## src/rtl/smu_seq_pkg.sv

```systemverilog
// Shared entry layout, sizing helpers and entry decode for smu_seq_engine.
// Build option SMU_SEQ_TIMEOUT_EN adds a per-step Timeout field to every entry.
package smu_seq_pkg;
`ifdef SMU_SEQ_TIMEOUT_EN
    localparam bit TIMEOUT_EN = 1'b1;
`else
    localparam bit TIMEOUT_EN = 1'b0;
`endif

    localparam int MAX_K       = 32;
    localparam int MAX_TO_W    = 32;
    localparam int MAX_ENTRY_W = 2 * MAX_K + 2 + MAX_TO_W;

    localparam int FINAL_OFF = 0;
    localparam int NEG_OFF   = 1;
    localparam int MASK_OFF  = 2;

    // Fields are sized for the widest supported build; decode zero-fills the rest.
    typedef struct packed {
        logic [MAX_TO_W-1:0] timeout;
        logic [MAX_K-1:0]    cmp_val;
        logic [MAX_K-1:0]    cmp_mask;
        logic                cmp_neg;
        logic                final_step;
    } entry_t;

    function automatic int val_off(input int k);
        return k + 2;
    endfunction

    function automatic int to_off(input int k);
        return 2 * k + 2;
    endfunction

    function automatic int entry_w(input int k, input int to_w);
        return 2 * k + 2 + (TIMEOUT_EN ? to_w : 0);
    endfunction

    function automatic int cfg_size(input int n, input int m, input int k, input int to_w);
        return n * m * entry_w(k, to_w);
    endfunction

    function automatic entry_t unpack_entry(input logic [MAX_ENTRY_W-1:0] raw,
                                            input int k, input int to_w);
        entry_t           e;
        logic [MAX_K-1:0]    km;
        logic [MAX_TO_W-1:0] tm;
        km           = MAX_K'((64'd1 << k) - 64'd1);
        tm           = MAX_TO_W'((64'd1 << to_w) - 64'd1);
        e.final_step = raw[FINAL_OFF];
        e.cmp_neg    = raw[NEG_OFF];
        e.cmp_mask   = MAX_K'(raw >> MASK_OFF) & km;
        e.cmp_val    = MAX_K'(raw >> val_off(k)) & km;
        e.timeout    = TIMEOUT_EN ? (MAX_TO_W'(raw >> to_off(k)) & tm) : '0;
        return e;
    endfunction
endpackage

```

## src/rtl/smu_seq_channel.sv

```systemverilog
// One sequence-detection channel: step register, masked compare, trigger pipe.
// With SMU_SEQ_TIMEOUT_EN a saturating counter can send a stalled step back to 0.
module smu_seq_channel
    import smu_seq_pkg::*;
#(
    parameter int N    = 4,
    parameter int K    = 8,
    parameter int TO_W = 8,
    parameter int EW   = entry_w(K, TO_W)
) (
    input  logic                 clk,
    input  logic                 rst,
    input  logic                 en,
    input  logic [K-1:0]         p,
    input  logic [EW-1:0]        entry,
    output logic [$clog2(N)-1:0] step,
    output logic                 trigger
);
    localparam int SW = $clog2(N);

    logic [MAX_ENTRY_W-1:0] raw;
    entry_t                 e;
    logic                   match;
    logic                   last;
    logic                   expire;
    logic                   done_nx;
    logic                   trig_p0;
    logic [SW-1:0]          step_nx;
    logic                   unused_fields;

    always_comb begin
        raw           = '0;
        raw[EW-1:0]   = entry;
        e             = unpack_entry(raw, K, TO_W);
        match         = ((((p ^ e.cmp_val[K-1:0]) & e.cmp_mask[K-1:0]) == '0) ^ e.cmp_neg);
        last          = e.final_step || (step == SW'(N - 1));
        unused_fields = ^{e.timeout, e.cmp_val, e.cmp_mask};
    end

`ifdef SMU_SEQ_TIMEOUT_EN
    logic [TO_W-1:0] cnt;
    logic [TO_W-1:0] cnt_inc;
    logic [TO_W-1:0] limit;

    always_comb begin
        limit   = e.timeout[TO_W-1:0];
        cnt_inc = (cnt == '1) ? cnt : cnt + 1'b1;
        expire  = en && !match && (step != '0) && (limit != '0) && (cnt_inc == limit);
    end

    // Cleared on every step entry (match or expiry) and whenever idle in step 0.
    always_ff @(posedge clk) begin
        if (rst || !en || match || expire || step == '0)
            cnt <= '0;
        else
            cnt <= cnt_inc;
    end
`else
    assign expire = 1'b0;
`endif

    always_comb begin
        step_nx = step;
        done_nx = 1'b0;
        if (en) begin
            if (match) begin
                if (last) begin
                    step_nx = '0;
                    done_nx = 1'b1;
                end else begin
                    step_nx = step + 1'b1;
                end
            end else if (expire) begin
                step_nx = '0;
            end
        end
    end

    // p0: completion captured at the matching edge; p1: trigger pulse out.
    always_ff @(posedge clk) begin
        if (rst) begin
            step    <= '0;
            trig_p0 <= 1'b0;
            trigger <= 1'b0;
        end else begin
            step    <= step_nx;
            trig_p0 <= done_nx;
            trigger <= trig_p0;
        end
    end
endmodule

```

## src/rtl/smu_seq_engine.sv

```systemverilog
// Signal monitor top: serial config deserializer with lock, M sequence channels.
// Entry layout depends on SMU_SEQ_TIMEOUT_EN (see smu_seq_pkg).
module smu_seq_engine
    import smu_seq_pkg::*;
#(
    parameter int N    = 4,
    parameter int K    = 8,
    parameter int M    = 4,
    parameter int TO_W = 8
) (
    input  logic                   clk,
    input  logic                   rst,
    input  logic [K-1:0]           p,
    input  logic                   cfg_in,
    input  logic                   cfg_valid,
    output logic                   cfg_done,
    output logic [M-1:0]           trigger,
    output logic [M*$clog2(N)-1:0] smu_state
);
    localparam int SW = $clog2(N);
    localparam int EW = entry_w(K, TO_W);
    localparam int CS = cfg_size(N, M, K, TO_W);
    localparam int CW = $clog2(CS + 1);

    logic [CS-1:0] cfg_sr;
    logic [CW-1:0] bit_cnt;

    // First bit sent ends up at bit 0 once the full stream is shifted in.
    always_ff @(posedge clk) begin
        if (rst) begin
            cfg_sr   <= '0;
            bit_cnt  <= '0;
            cfg_done <= 1'b0;
        end else if (cfg_valid && !cfg_done) begin
            cfg_sr  <= {cfg_in, cfg_sr[CS-1:1]};
            bit_cnt <= bit_cnt + 1'b1;
            if (bit_cnt == CW'(CS - 1))
                cfg_done <= 1'b1;
        end
    end

    for (genvar m = 0; m < M; m++) begin : g_ch
        logic [EW-1:0] tbl [N];
        logic [SW-1:0] step;

        for (genvar n = 0; n < N; n++) begin : g_step
            assign tbl[n] = cfg_sr[(n * M + m) * EW +: EW];
        end

        smu_seq_channel #(
            .N    (N),
            .K    (K),
            .TO_W (TO_W),
            .EW   (EW)
        ) u_ch (
            .clk     (clk),
            .rst     (rst),
            .en      (cfg_done),
            .p       (p),
            .entry   (tbl[step]),
            .step    (step),
            .trigger (trigger[m])
        );

        assign smu_state[m*SW +: SW] = step;
    end
endmodule

```

## config.mk

```make
export PLATFORM = ihp-sg13g2
export DESIGN_NAME = smu_seq_engine
export DESIGN_NICKNAME = d
export VERILOG_FILES = /design/src/rtl/smu_seq_pkg.sv /design/src/rtl/smu_seq_channel.sv /design/src/rtl/smu_seq_engine.sv
export SDC_FILE = /design/constraint.sdc
export NUM_CORES = 1
export LEC_CHECK = 0
export BUFFER_PORTS_ARGS = -buffer_cell sg13g2_buf_2
export CORE_UTILIZATION = 50
export CTS_CLUSTER_SIZE = 5
export DETAILED_ROUTE_END_ITERATION = 6
export PLACE_DENSITY = 0.71
export SETUP_SLACK_MARGIN = 0.1
export SLEW_MARGIN = 15
export SYNTH_ARGS = -nofsm -noshare
export SYNTH_HDL_FRONTEND = slang
export SYNTH_HIERARCHICAL = 1
export SYNTH_SLANG_ARGS = --single-unit
```

## constraint.sdc

```tcl
create_clock -name clk -period 1.7 [get_ports clk]
set_clock_uncertainty 0.2 [all_clocks]
set_input_delay 0.34 -clock clk [delete_from_list [all_inputs] [get_ports clk]]
set_output_delay 0.34 -clock clk [all_outputs]
set_load 0.01 [all_outputs]
```

==> impl_metrics.py, run 1 <==
metrics = {
    "outcome": {
        "outcome": "finished with violations",
        "failed_checks": "fanout limit, setup timing",
    },
    "setup_path": {
        "timing.setup.critical_path_class": "reg -> reg",
        "r2r_slack_ns": -0.07,
        "worst_path_largest_cell_delay_ns": 0.23,
        "critical_path.cell_chain": "buf_8 > buf_1 > mux4_1 > xor2_1 > a22oi_1 > nand4_1 > mux2_2 > nor4_2 > nand2b_1",
        "worst_ep_arrival_time_ns": 1.84,
        "r2r_end": "g_ch[3].u_ch/step[1]",
        "critPathLaunch": "g_ch[3].u_ch/step[0]",
        "crit_path_end": "g_ch[3].u_ch/step[1]",
        "worstRegToRegCells": 9,
        "end_kind": "flop",
        "required_ns": 1.77,
        "slowest_stage": "sg13g2_mux4_1",
        "setup.worst_path.start_class": "flop",
        "worstPathMaxFanout": 7,
        "reg2reg_from": "g_ch[3].u_ch/step[0]",
    },
    "power_and_ir_drop": {
        "ir_worst_vdd_mv": 9.42,
        "power_uw": 20100,
        "leakage_power_uw": 1.49,
        "power-per-cell-area_nw_per_um2": 573,
    },
    "drt": {
        "route.vias.total": 11798,
        "wirelength_metal2_um": 27600,
        "detail-route-antenna-nets": 0,
        "post-route-drc-count": 0,
        "metal3_length_um": 20300,
        "metal4RoutedLength_um": 1090,
        "drt_iter0_markers": 564,
        "via_per_inst": 5.74,
        "firstDrtPassIters": 5,
        "route.final.wire_length_um": 49100,
        "wl_per_cell_um": 23.9,
    },
    "placed_design": {
        "hpwl_um": 35800,
        "routabilityCongestion": 0.442,
        "portBuffers": 24,
    },
    "floorplanning": {
        "core.rowCount": 62,
        "dieHeight_um": 271,
        "dieArea_um2": 73500,
        "initial_utilization": 0.505,
        "ios": 25,
        "die_width_um": 271,
        "placeableCoreArea_um2": 55200,
        "num_tap_cells": 0,
    },
    "sta": {
        "fanout_violations": 1,
        "timing.final.setup_violations": 5,
        "fin_crit_sh": 1.04,
        "timing.final.hold_violations": 0,
        "fin_ws_ns": -0.0665,
        "max_slew_margin": 0.913,
        "achievable-frequency_mhz": 566,
        "slew_viol_final": 0,
        "finalHoldWorstSlack_ns": 0.0592,
        "tmin_final_ns": 1.77,
        "timing_worst_slew_pin_value_ns": 0.218,
        "grt_setup_unrepaired": "yes",
    },
    "clock_tree": {
        "clk-insertion-delay-late_ns": 0.39,
        "cts_buffers": 80,
        "tritoncts_num_sinks": 314,
        "ctsHtreeMaxLevel": 4,
        "cts.path.max_buffers": 3,
        "cts_root_buf": "sg13g2_buf_8",
        "cts.clk_slew.worst_paths_ns": 0.02,
        "cts_tree": "done",
    },
    "cells_and_area": {
        "final_util": 0.636,
        "diode_count": 0,
        "synthToLayoutAreaGrowth_pct": 25.9,
        "filler_cell_count": 2631,
        "layout.nets": 2056,
        "drive_above_1_share": 0.0982,
    },
    "flow_run": {
        "maxCapViolCount": 0,
    },
    "synth": {
        "synth.cell_area_um2": 27900,
        "post_synth_inst_count": 1520,
        "postSynthRegisterBits": 314,
        "yosysWarnings": 7,
        "seq_area_frac_synth": 0.552,
        "syn_avg_cell_area_um2": 18.3,
        "netlist-cell-type-count": 25,
    },
    "global_route": {
        "grt_antenna_before_repair": 0,
        "grt_pass1_wl_um": 78800,
        "grt_max_degree": 17,
        "first_global_vias": 12161,
        "grt_use_total": 0.0882,
        "global_route.overflow_total": 0,
    },
    "min_path": {
        "worst_hold_startpoint": "g_ch[1].u_ch/trig_p0",
        "hold_path.class": "reg -> reg",
    },
}
-- through the flow --
step	instances	setup slack [ns]	setup TNS [ns]	instance area [µm²]
3_5_place_dp	1952	-0.0593	-0.197	31100
6_report	2056	-0.0665	-0.141	35100
4_1_cts	2054	-0.00710	-0.0120	35000
2_1_floorplan	1829	0.0585	0	30400
5_1_grt	2056	-0.137	-0.590	35100
3_3_place_gp	1949	-0.0177	-0.0177	31100
-- sequential cells by signal, summed over array words and instances, names as in the netlist --
signal	cells
bit_cnt	9
g_ch.u_ch/step	8
cfg_done	1
g_ch.u_ch/trig_p0	4
g_ch.u_ch/trigger	4
cfg_sr	288
-- power by group --
group          internal (µW)  switching, µW  total (µW)
clock                   6940           2720        9650
sequential             10000           5.14       10000
combinational            112            333         445
total                  17100           3050       20100
-- placed cells by master (no fill, tap or decap) --
master                instances
sg13g2_nor2_1                15
sg13g2_dlygate4sd3_1          1
sg13g2_nand2b_1              16
sg13g2_nor4_2                 7
sg13g2_dfrbpq_2               5
sg13g2_a21oi_2                1
sg13g2_nand2_2                1
sg13g2_nand2b_2               1
sg13g2_o21ai_1                4
sg13g2_nand4_1                6
sg13g2_xnor2_1                7
sg13g2_nor3_1                 2
sg13g2_buf_2                 60
sg13g2_nor3_2                 4
sg13g2_nor4_1                 1
sg13g2_inv_1                  4
sg13g2_tiehi                314
sg13g2_buf_16                81
sg13g2_mux2_2                 4
sg13g2_dfrbpq_1             309
sg13g2_buf_8                 23
sg13g2_nor2b_1                8
sg13g2_xor2_1                34
sg13g2_nor2b_2                1
sg13g2_nand2_1              587
sg13g2_a22oi_1               16
sg13g2_mux4_1                72
sg13g2_buf_4                 14
sg13g2_buf_1                162
sg13g2_a21oi_1              296
-- synth_stat cells --
library cell	number	area share
sg13g2_nand2b_2	1	0.00052
sg13g2_nand2_2	1	0.00039
sg13g2_nor2b_1	8	0.0026
sg13g2_nor4_1	1	0.00039
sg13g2_a22oi_1	16	0.0062
sg13g2_a21oi_1	297	0.097
sg13g2_inv_1	3	0.00059
sg13g2_nor4_2	7	0.0055
sg13g2_dfrbpq_1	314	0.55
sg13g2_buf_4	5	0.0026
sg13g2_o21ai_1	4	0.0013
sg13g2_buf_8	14	0.012
sg13g2_nor3_1	6	0.0020
sg13g2_nor2_1	15	0.0039
sg13g2_buf_1	28	0.0073
sg13g2_nor2b_2	1	0.00046
sg13g2_mux2_2	4	0.0029
sg13g2_xor2_1	34	0.018
sg13g2_nand2b_1	16	0.0052
sg13g2_nand2_1	587	0.15
sg13g2_mux4_1	72	0.098
sg13g2_xnor2_1	7	0.0036
sg13g2_tiehi	5	0.0013
sg13g2_buf_2	68	0.022
sg13g2_nand4_1	6	0.0023
-- worst max-delay path: cells and delay by family, from the launching register on --
family	cells	cell delay (ns)
simple gates	3	0.40
compound gates	1	0.09
buf+inv	2	0.21
mux	2	0.45
xor+xnor	1	0.10
flops	1	0.21
-- layout make-up --
| cell class | instances | area [µm²] | share of cell area |
|---|---|---|---|
| Clock inverter | 1 | 5.44 | 0.000155 |
| Sequential cell | 314 | 15400 | 0.438 |
| Timing Repair Buffer | 248 | 2420 | 0.0688 |
| Inverter | 3 | 16.3 | 0.000465 |
| Clock buffer | 93 | 3740 | 0.106 |
| Multi-Input combinational cell | 1083 | 11300 | 0.321 |
| Tie cell | 314 | 2280 | 0.0649 |
-- cell families after synthesis --
group                  Yosys count  synth area share
other                            5           0.00130
AND/OR/NAND/NOR                649             0.176
buffers and inverters          118            0.0444
XOR/XNOR                        41            0.0213
multiplexers                    76             0.101
flip-flops                     314             0.552
AO/OA/AOI/OAI                  317             0.104
-- worst min path at each step --
stage / end / slack, ns / cells past startpoint
2_1_floorplan: g_ch[0].u_ch/trigger / 0.04 / 1
3_3_place_gp: g_ch[1].u_ch/trigger / 0.06 / 1
3_5_place_dp: g_ch[1].u_ch/trigger / 0.06 / 1
4_1_cts: g_ch[0].u_ch/step[0] / 0.06 / 3
5_1_grt: g_ch[1].u_ch/trigger / 0.07 / 1
6_report: g_ch[1].u_ch/trigger / 0.06 / 1
-- per-layer routing --
metal | track usage | vias to the layer above | part of all wire
Metal4 | 0.000526 | 4 | 0.022
Metal3 | 0.132 | 187 | 0.41
Metal5 | 0 | - | 0.00022
Metal2 | 0.231 | 5382 | 0.56
Metal1 | - | 6225 | -
-- what timing repair did --
item | in CTS | in global routing
endpoints found under the hold margin | 1 | 0
pin swaps | 14 | 9
setup buffers | 7 | 2
setup endpoints to repair | 14 | 15
hold buffers | 1 | 0
resized for setup | 16 | 11
Power figures use the tool's default switching activity.
==> run 2: changes to the inputs <==
--- a/config.mk
+++ b/config.mk
@@ -5,6 +5,7 @@
 export SDC_FILE = /design/constraint.sdc
 export NUM_CORES = 1
 export LEC_CHECK = 0
+export ABC_AREA = 1
 export BUFFER_PORTS_ARGS = -buffer_cell sg13g2_buf_2
 export CORE_UTILIZATION = 50
 export CTS_CLUSTER_SIZE = 5
==> impl_metrics.py, run 2 <==
metrics = {
    "outcome": {
        "outcome": "finished with violations",
        "failed_checks": "fanout limit",
    },
    "sta": {
        "fanout_violations": 1,
        "timing.final.setup_violations": 0,
        "timing_worst_slew_pin_value_ns": 0.210,
        "tmin_final_ns": 1.68,
        "fin_crit_sh": 0.988,
        "achievable-frequency_mhz": 595,
        "timing.final.hold_violations": 0,
        "max_slew_margin": 0.916,
        "grt_setup_unrepaired": "yes",
        "slew_viol_final": 0,
        "fin_ws_ns": 0.0203,
    },
    "placed_design": {
        "placed_area_um2": 32000,
        "dp_worst_setup_slack_ns": -0.0714,
        "routabilityCongestion": 0.460,
        "hpwl_um": 41100,
        "portBuffers": 24,
    },
    "power_and_ir_drop": {
        "leakage_power_uw": 1.45,
        "power-per-cell-area_nw_per_um2": 584,
        "ir_worst_vdd_mv": 15.5,
    },
    "global_route": {
        "grt_use_total": 0.0974,
        "global_route.overflow_total": 0,
        "grt_antenna_before_repair": 1,
        "grt_max_degree": 17,
        "first_global_vias": 13662,
        "grt_pass1_wl_um": 86800,
    },
    "cells_and_area": {
        "mostFrequentLayoutCell": "sg13g2_a21oi_1",
        "finalInstanceArea_um2": 36500,
        "synthToLayoutAreaGrowth_pct": 30.6,
        "reg_top3": "cfg_sr (288), bit_cnt (9), g_ch.u_ch/step (8)",
        "diode_count": 0,
        "layout.nets": 2402,
        "largest_register": "cfg_sr",
        "layout.cells.most_common_list": "424 x sg13g2_a21oi_1, 314 x sg13g2_tiehi, 306 x sg13g2_dfrbpq_1, 293 x sg13g2_o21ai_1, 197 x sg13g2_nand2_1",
        "largest_register_ff_count": 288,
        "drive_above_1_share": 0.128,
    },
    "setup_path": {
        "slowest_stage": "sg13g2_dfrbpq_2",
        "crit_path_end": "g_ch[3].u_ch/trig_p0",
        "critPathLaunch": "g_ch[3].u_ch/step[0]",
        "worst_path_largest_cell_delay_ns": 0.22,
        "worstSetupPathDepth": 13,
        "r2r_slack_ns": 0.02,
        "critical-path-top-delay-family": "simple AND/OR/NAND/NOR gates",
        "critPathMostFrequentCell": "sg13g2_nand2_2",
        "worstPathMaxFanout": 4,
        "worstRegToRegCells": 13,
        "timing.setup.critical_path_class": "reg -> reg",
        "reg2reg_from": "g_ch[3].u_ch/step[0]",
        "path_buf_inv": 3,
        "worst_ep_arrival_time_ns": 1.75,
        "r2r_end": "g_ch[3].u_ch/trig_p0",
        "end_kind": "flop",
        "required_ns": 1.77,
        "setup.worst_path.start_class": "flop",
        "critical_path.cell_chain": "buf_8 > buf_2 > a21oi_2 > a22oi_1 > nand2_1 > nand3_1 > nand2_2 > nor2_2 > nand2_2 > nand2_2 > nand3_1 > nor3_1 > buf_2",
    },
    "floorplanning": {
        "die_width_um": 271,
        "dieArea_um2": 73700,
        "initial_utilization": 0.505,
        "placeableCoreArea_um2": 55300,
        "core.rowCount": 62,
        "num_tap_cells": 0,
        "ios": 25,
        "dieHeight_um": 271,
    },
    "synth": {
        "ys_dominant_reg_cell": "sg13g2_dfrbpq_1",
        "synth.cell_area_um2": 27900,
        "library_cell_with_the_highest_instance_count_after_synthesis": "sg13g2_a21oi_1",
        "netlist-cell-type-count": 22,
        "seq_area_frac_synth": 0.550,
        "syn_avg_cell_area_um2": 15.4,
        "synth_area_leader_cell": "sg13g2_dfrbpq_1",
        "yosysWarnings": 7,
        "postSynthRegisterBits": 314,
        "synth_area_leaders": "sg13g2_dfrbpq_1 55%, sg13g2_a21oi_1 15%, sg13g2_o21ai_1 9.5%, sg13g2_nand2_1 5.3%, sg13g2_inv_1 3.9%",
        "synthDominantCellAreaShare": 0.550,
        "post_synth_inst_count": 1817,
        "synth.top_cells.by_count": "449 x sg13g2_a21oi_1, 314 x sg13g2_dfrbpq_1, 293 x sg13g2_o21ai_1",
    },
    "drt": {
        "wirelength_metal2_um": 29400,
        "wl_per_cell_um": 23.2,
        "drt_iter0_markers": 745,
        "route.vias.total": 13851,
        "route.final.wire_length_um": 55500,
        "firstDrtPassIters": 5,
        "detail-route-antenna-nets": 0,
        "metal3_length_um": 24000,
        "via_per_inst": 5.80,
        "metal4RoutedLength_um": 2060,
        "post-route-drc-count": 0,
    },
    "clock_tree": {
        "cts_root_buf": "sg13g2_buf_8",
        "cts_tree": "done",
        "ctsHtreeMaxLevel": 4,
        "tritoncts_num_sinks": 314,
        "cts.path.max_buffers": 3,
        "clk-insertion-delay-late_ns": 0.39,
        "cts_buffers": 80,
        "cts.clk_slew.worst_paths_ns": 0.02,
    },
    "flow_run": {
        "maxCapViolCount": 0,
    },
    "min_path": {
        "hold_path.class": "reg -> reg",
    },
}
-- run 2: routing by layer --
| metal | global-route usage | up-vias | share of wire |
|---|---|---|---|
| Metal1 | - | 7295 | - |
| Metal5 | 0 | - | 0.00036 |
| Metal3 | 0.154 | 343 | 0.43 |
| Metal2 | 0.242 | 6211 | 0.53 |
| Metal4 | 0.00157 | 2 | 0.037 |
-- run 2: report_power, final --
group	internal, µW	switching [µW]	total, µW
sequential	10500	201	10700
clock	6860	2700	9560
combinational	362	700	1060
-- run 2: worst reg2reg max path: stages (launching register included) --
cell and delay (ns):
sg13g2_dfrbpq_2 0.22, sg13g2_buf_8 0.09, sg13g2_buf_2 0.08, sg13g2_a21oi_2 0.05, sg13g2_a22oi_1 0.14, sg13g2_nand2_1 0.11
sg13g2_nand3_1 0.09, sg13g2_nand2_2 0.05, sg13g2_nor2_2 0.09, sg13g2_nand2_2 0.07, sg13g2_nand2_2 0.04, sg13g2_nand3_1 0.12
sg13g2_nor3_1 0.11, sg13g2_buf_2 0.10
-- run 2: cell families after synthesis --
family                 count (synthesis)  share of synthesized area
AO/OA/AOI/OAI                        814                      0.269
buffers and inverters                336                     0.0766
AND/OR/NAND/NOR                      340                     0.0987
XOR/XNOR                               8                    0.00416
flip-flops                           314                      0.550
other                                  5                    0.00130
-- run 2: area by class of cell --
| type | instances | area (µm²) |
|---|---|---|
| Timing Repair Buffer | 319 | 3470 |
| Clock buffer | 81 | 3650 |
| Sequential cell | 314 | 15400 |
| Tie cell | 314 | 2280 |
| Clock inverter | 1 | 5.44 |
| Inverter | 199 | 1120 |
| Fill cell | 2664 | 18800 |
| Multi-Input combinational cell | 1162 | 10600 |
-- run 2: timing repair --
item	CTS	global route
hold buffers	2	0
setup endpoints to repair	15	24
resized for setup	60	54
pin swaps	36	44
hold endpoints to repair	4	0
setup buffers	8	12
-- run 2: how the worst min path moves through the flow --
stage / end / slack (ns) / start / cells past startpoint
after detailed placement: g_ch[0].u_ch/trigger / 0.05 / g_ch[0].u_ch/trig_p0 / 1
after floorplan: g_ch[0].u_ch/trigger / 0.04 / g_ch[0].u_ch/trig_p0 / 1
final: g_ch[0].u_ch/trigger / 0.06 / g_ch[0].u_ch/trig_p0 / 1
after global routing: g_ch[0].u_ch/trigger / 0.06 / g_ch[0].u_ch/trig_p0 / 1
after CTS: g_ch[0].u_ch/trigger / 0.06 / g_ch[0].u_ch/trig_p0 / 1
after global placement: g_ch[0].u_ch/trigger / 0.05 / g_ch[0].u_ch/trig_p0 / 1
-- run 2: stage by stage --
| step | instances | hold slack [ns] | total power (µW) | setup TNS [ns] | util |
|---|---|---|---|---|---|
| finish | 2390 | 0.0574 | 21300 | 0 | 0.660 |
| floorplan | 2126 | 0.0432 | 11400 | 0 | - |
| detailed placement | 2286 | 0.0516 | 11800 | -0.600 | 0.578 |
| global placement | 2277 | 0.0498 | 11700 | 0 | 0.577 |
| global route | 2390 | 0.0634 | 21900 | -0.0737 | 0.660 |
| CTS | 2378 | 0.0555 | 21400 | 0 | 0.652 |
==> run 3: changes to the inputs <==
--- a/config.mk
+++ b/config.mk
@@ -15,5 +15,4 @@
 export SLEW_MARGIN = 15
 export SYNTH_ARGS = -nofsm -noshare
 export SYNTH_HDL_FRONTEND = slang
-export SYNTH_HIERARCHICAL = 1
 export SYNTH_SLANG_ARGS = --single-unit
==> impl_metrics.py, run 3 <==
metrics = {
    "outcome": {
        "outcome": "finished with violations",
        "failed_checks": "fanout limit",
    },
    "sta": {
        "tmin_final_ns": 1.66,
        "achievable-frequency_mhz": 601,
        "timing.final.setup_violations": 0,
        "fanout_violations": 1,
        "max_slew_margin": 0.902,
        "timing_worst_slew_pin_value_ns": 0.245,
        "grt_setup_unrepaired": "yes",
        "fin_crit_sh": 0.978,
        "timing.final.hold_violations": 0,
        "slew_viol_final": 0,
        "setup_total_negative_slack_ns": 0,
    },
    "cells_and_area": {
        "layout.nets": 2456,
        "final_util": 0.654,
        "mostFrequentLayoutCell": "sg13g2_tiehi",
        "layout.cells.non_filler": 2444,
        "synthToLayoutAreaGrowth_pct": 28.2,
        "layout.cells.most_common_list": "314 x sg13g2_tiehi, 309 x sg13g2_a21oi_1, 305 x sg13g2_dfrbpq_1, 296 x sg13g2_o21ai_1, 235 x sg13g2_nand2_1",
        "largest_register_ff_count": 288,
        "largest_register": "cfg_sr",
        "diode_count": 0,
        "filler_cell_count": 2785,
        "finalInstanceArea_um2": 36600,
        "reg_top3": "cfg_sr (288), bit_cnt (9), g_ch.u_ch.step (8)",
        "drive_above_1_share": 0.164,
    },
    "synth": {
        "synth.top_cells.by_count": "314 x sg13g2_dfrbpq_1, 312 x sg13g2_a21oi_1, 296 x sg13g2_o21ai_1",
        "synth_area_leaders": "sg13g2_dfrbpq_1 54%, sg13g2_a21oi_1 9.9%, sg13g2_o21ai_1 9.4%, sg13g2_nand2_1 7.1%, sg13g2_inv_1 3.7%",
        "postSynthRegisterBits": 314,
        "library_cell_with_the_highest_instance_count_after_synthesis": "sg13g2_dfrbpq_1",
        "ys_dominant_reg_cell": "sg13g2_dfrbpq_1",
        "yosysWarnings": 1,
        "synth.cell_area_um2": 28500,
        "synthDominantCellAreaShare": 0.539,
        "syn_avg_cell_area_um2": 15.3,
        "seq_area_frac_synth": 0.539,
        "post_synth_inst_count": 1865,
        "netlist-cell-type-count": 29,
        "synth_area_leader_cell": "sg13g2_dfrbpq_1",
    },
    "clock_tree": {
        "clk-insertion-delay-late_ns": 0.39,
        "cts.clk_slew.worst_paths_ns": 0.02,
        "tritoncts_num_sinks": 314,
        "cts_buffers": 80,
        "cts_tree": "done",
        "cts_root_buf": "sg13g2_buf_8",
        "ctsHtreeMaxLevel": 4,
        "cts.path.max_buffers": 3,
    },
    "power_and_ir_drop": {
        "ir_worst_vdd_mv": 13.3,
        "leakage_power_uw": 1.46,
        "power-per-cell-area_nw_per_um2": 582,
    },
    "floorplanning": {
        "initial_utilization": 0.510,
        "dieArea_um2": 75000,
        "placeableCoreArea_um2": 55900,
        "ios": 25,
        "core.rowCount": 62,
        "die_width_um": 274,
        "dieHeight_um": 274,
        "num_tap_cells": 0,
    },
    "setup_path": {
        "worst_ep_arrival_time_ns": 1.73,
        "setup.worst_path.start_class": "flop",
        "timing.setup.critical_path_class": "reg -> reg",
        "required_ns": 1.77,
        "worstPathMaxFanout": 5,
        "end_kind": "flop",
    },
    "drt": {
        "via_per_inst": 5.72,
        "drt_iter0_markers": 825,
        "route.final.wire_length_um": 57400,
        "firstDrtPassIters": 5,
        "route.vias.total": 13975,
        "detail-route-antenna-nets": 0,
        "wl_per_cell_um": 23.5,
        "post-route-drc-count": 0,
    },
    "min_path": {
        "hold_path.class": "reg -> reg",
    },
    "placed_design": {
        "place_inst": 2322,
        "hpwl_um": 42200,
        "routabilityCongestion": 0.483,
        "portBuffers": 24,
        "placed_area_um2": 32000,
    },
    "global_route": {
        "grt_pass1_wl_um": 89000,
        "grt_use_total": 0.0975,
        "grt_max_degree": 17,
        "grt_antenna_before_repair": 0,
        "first_global_vias": 13563,
        "global_route.overflow_total": 0,
    },
    "flow_run": {
        "maxCapViolCount": 0,
    },
}
==> run 3: cell count changes after synthesis, moves of 12 or more <==
cell	before	now
sg13g2_a21oi_1	449	312
sg13g2_nor2_1	15	98
sg13g2_nand2_1	206	279
sg13g2_a22oi_1	72	40
sg13g2_buf_2	34	2
sg13g2_nor2_2	10	39
sg13g2_nand3_1	38	66
sg13g2_buf_8	0	16
sg13g2_nand2b_1	12	0
==> run 3: cell families after synthesis <==
logic type      count (synthesis)  share of synthesized area
simple gates                  551                      0.157
buf+inv                       340                     0.0900
other cells                     1                   0.000254
flops                         314                      0.539
compound gates                658                      0.214
xor+xnor                        1                   0.000509
==> run 3: path summary, 6_finish.rpt <==
path,depth (start not counted),from,slack [ns],to
max,13,g_ch[0].u_ch.step[0],0.04,g_ch[0].u_ch.step[1]
min,1,g_ch[1].u_ch.trig_p0,0.06,g_ch[1].u_ch.trigger
max reg2reg,13,g_ch[0].u_ch.step[0],0.04,g_ch[0].u_ch.step[1]
min reg2reg,1,g_ch[1].u_ch.trig_p0,0.06,g_ch[1].u_ch.trigger
==> run 3: metal layers <==
metal	part of all wire	routed length, µm	global-route usage
Metal5	0.00059	34	0
Metal4	0.052	2980	0.00420
Metal3	0.42	24200	0.150
Metal2	0.53	30100	0.246
==> run 3: power by group <==
part,switching [µW],internal (µW)
clock,2710,6860
combinational,711,339
sequential,181,10500
total,3600,17700
==> run 3: worst max-delay path, cell delays in order (launching register included) <==
cell	delay, ns
sg13g2_dfrbpq_2	0.22
sg13g2_buf_2	0.10
sg13g2_nor2_1	0.07
sg13g2_buf_1	0.11
sg13g2_a22oi_1	0.14
sg13g2_nand2_1	0.09
sg13g2_nand3_1	0.06
sg13g2_nand2_1	0.07
sg13g2_nor2_2	0.07
sg13g2_nand2_2	0.07
sg13g2_or2_2	0.15
sg13g2_nand3_1	0.06
sg13g2_nand2_1	0.07
sg13g2_nor2b_1	0.06
==> run 3: timing repair <==
action / CTS / global route
hold endpoints to repair: 4 / 0
gates resized for setup: 54 / 94
hold buffers: 2 / 0
pin swaps: 16 / 39
setup buffers: 14 / 24
setup endpoints to repair: 15 / 24
==> run 3: cell type report <==
class | count | area [µm²] | share of cell area
inverter | 214 | 1290 | 0.0353
timing repair buffer | 310 | 3010 | 0.0823
tie | 314 | 2280 | 0.0623
multi-input combinational | 1210 | 10900 | 0.299
clock inverter | 1 | 5.44 | 0.000149
clock buffer | 81 | 3650 | 0.0998
sequential | 314 | 15400 | 0.421
==> run 3: per-stage QoR <==
step / hold WS (ns) / total power, µW / setup slack [ns]
2_1_floorplan: 0.0464 / 11400 / 0.199
3_3_place_gp: 0.0484 / 11700 / -0.0342
3_5_place_dp: 0.0519 / 11700 / -0.0375
4_1_cts: 0.0390 / 21300 / 0.0774
5_1_grt: 0.0416 / 21800 / -0.0503
6_report: 0.0560 / 21300 / 0.0367
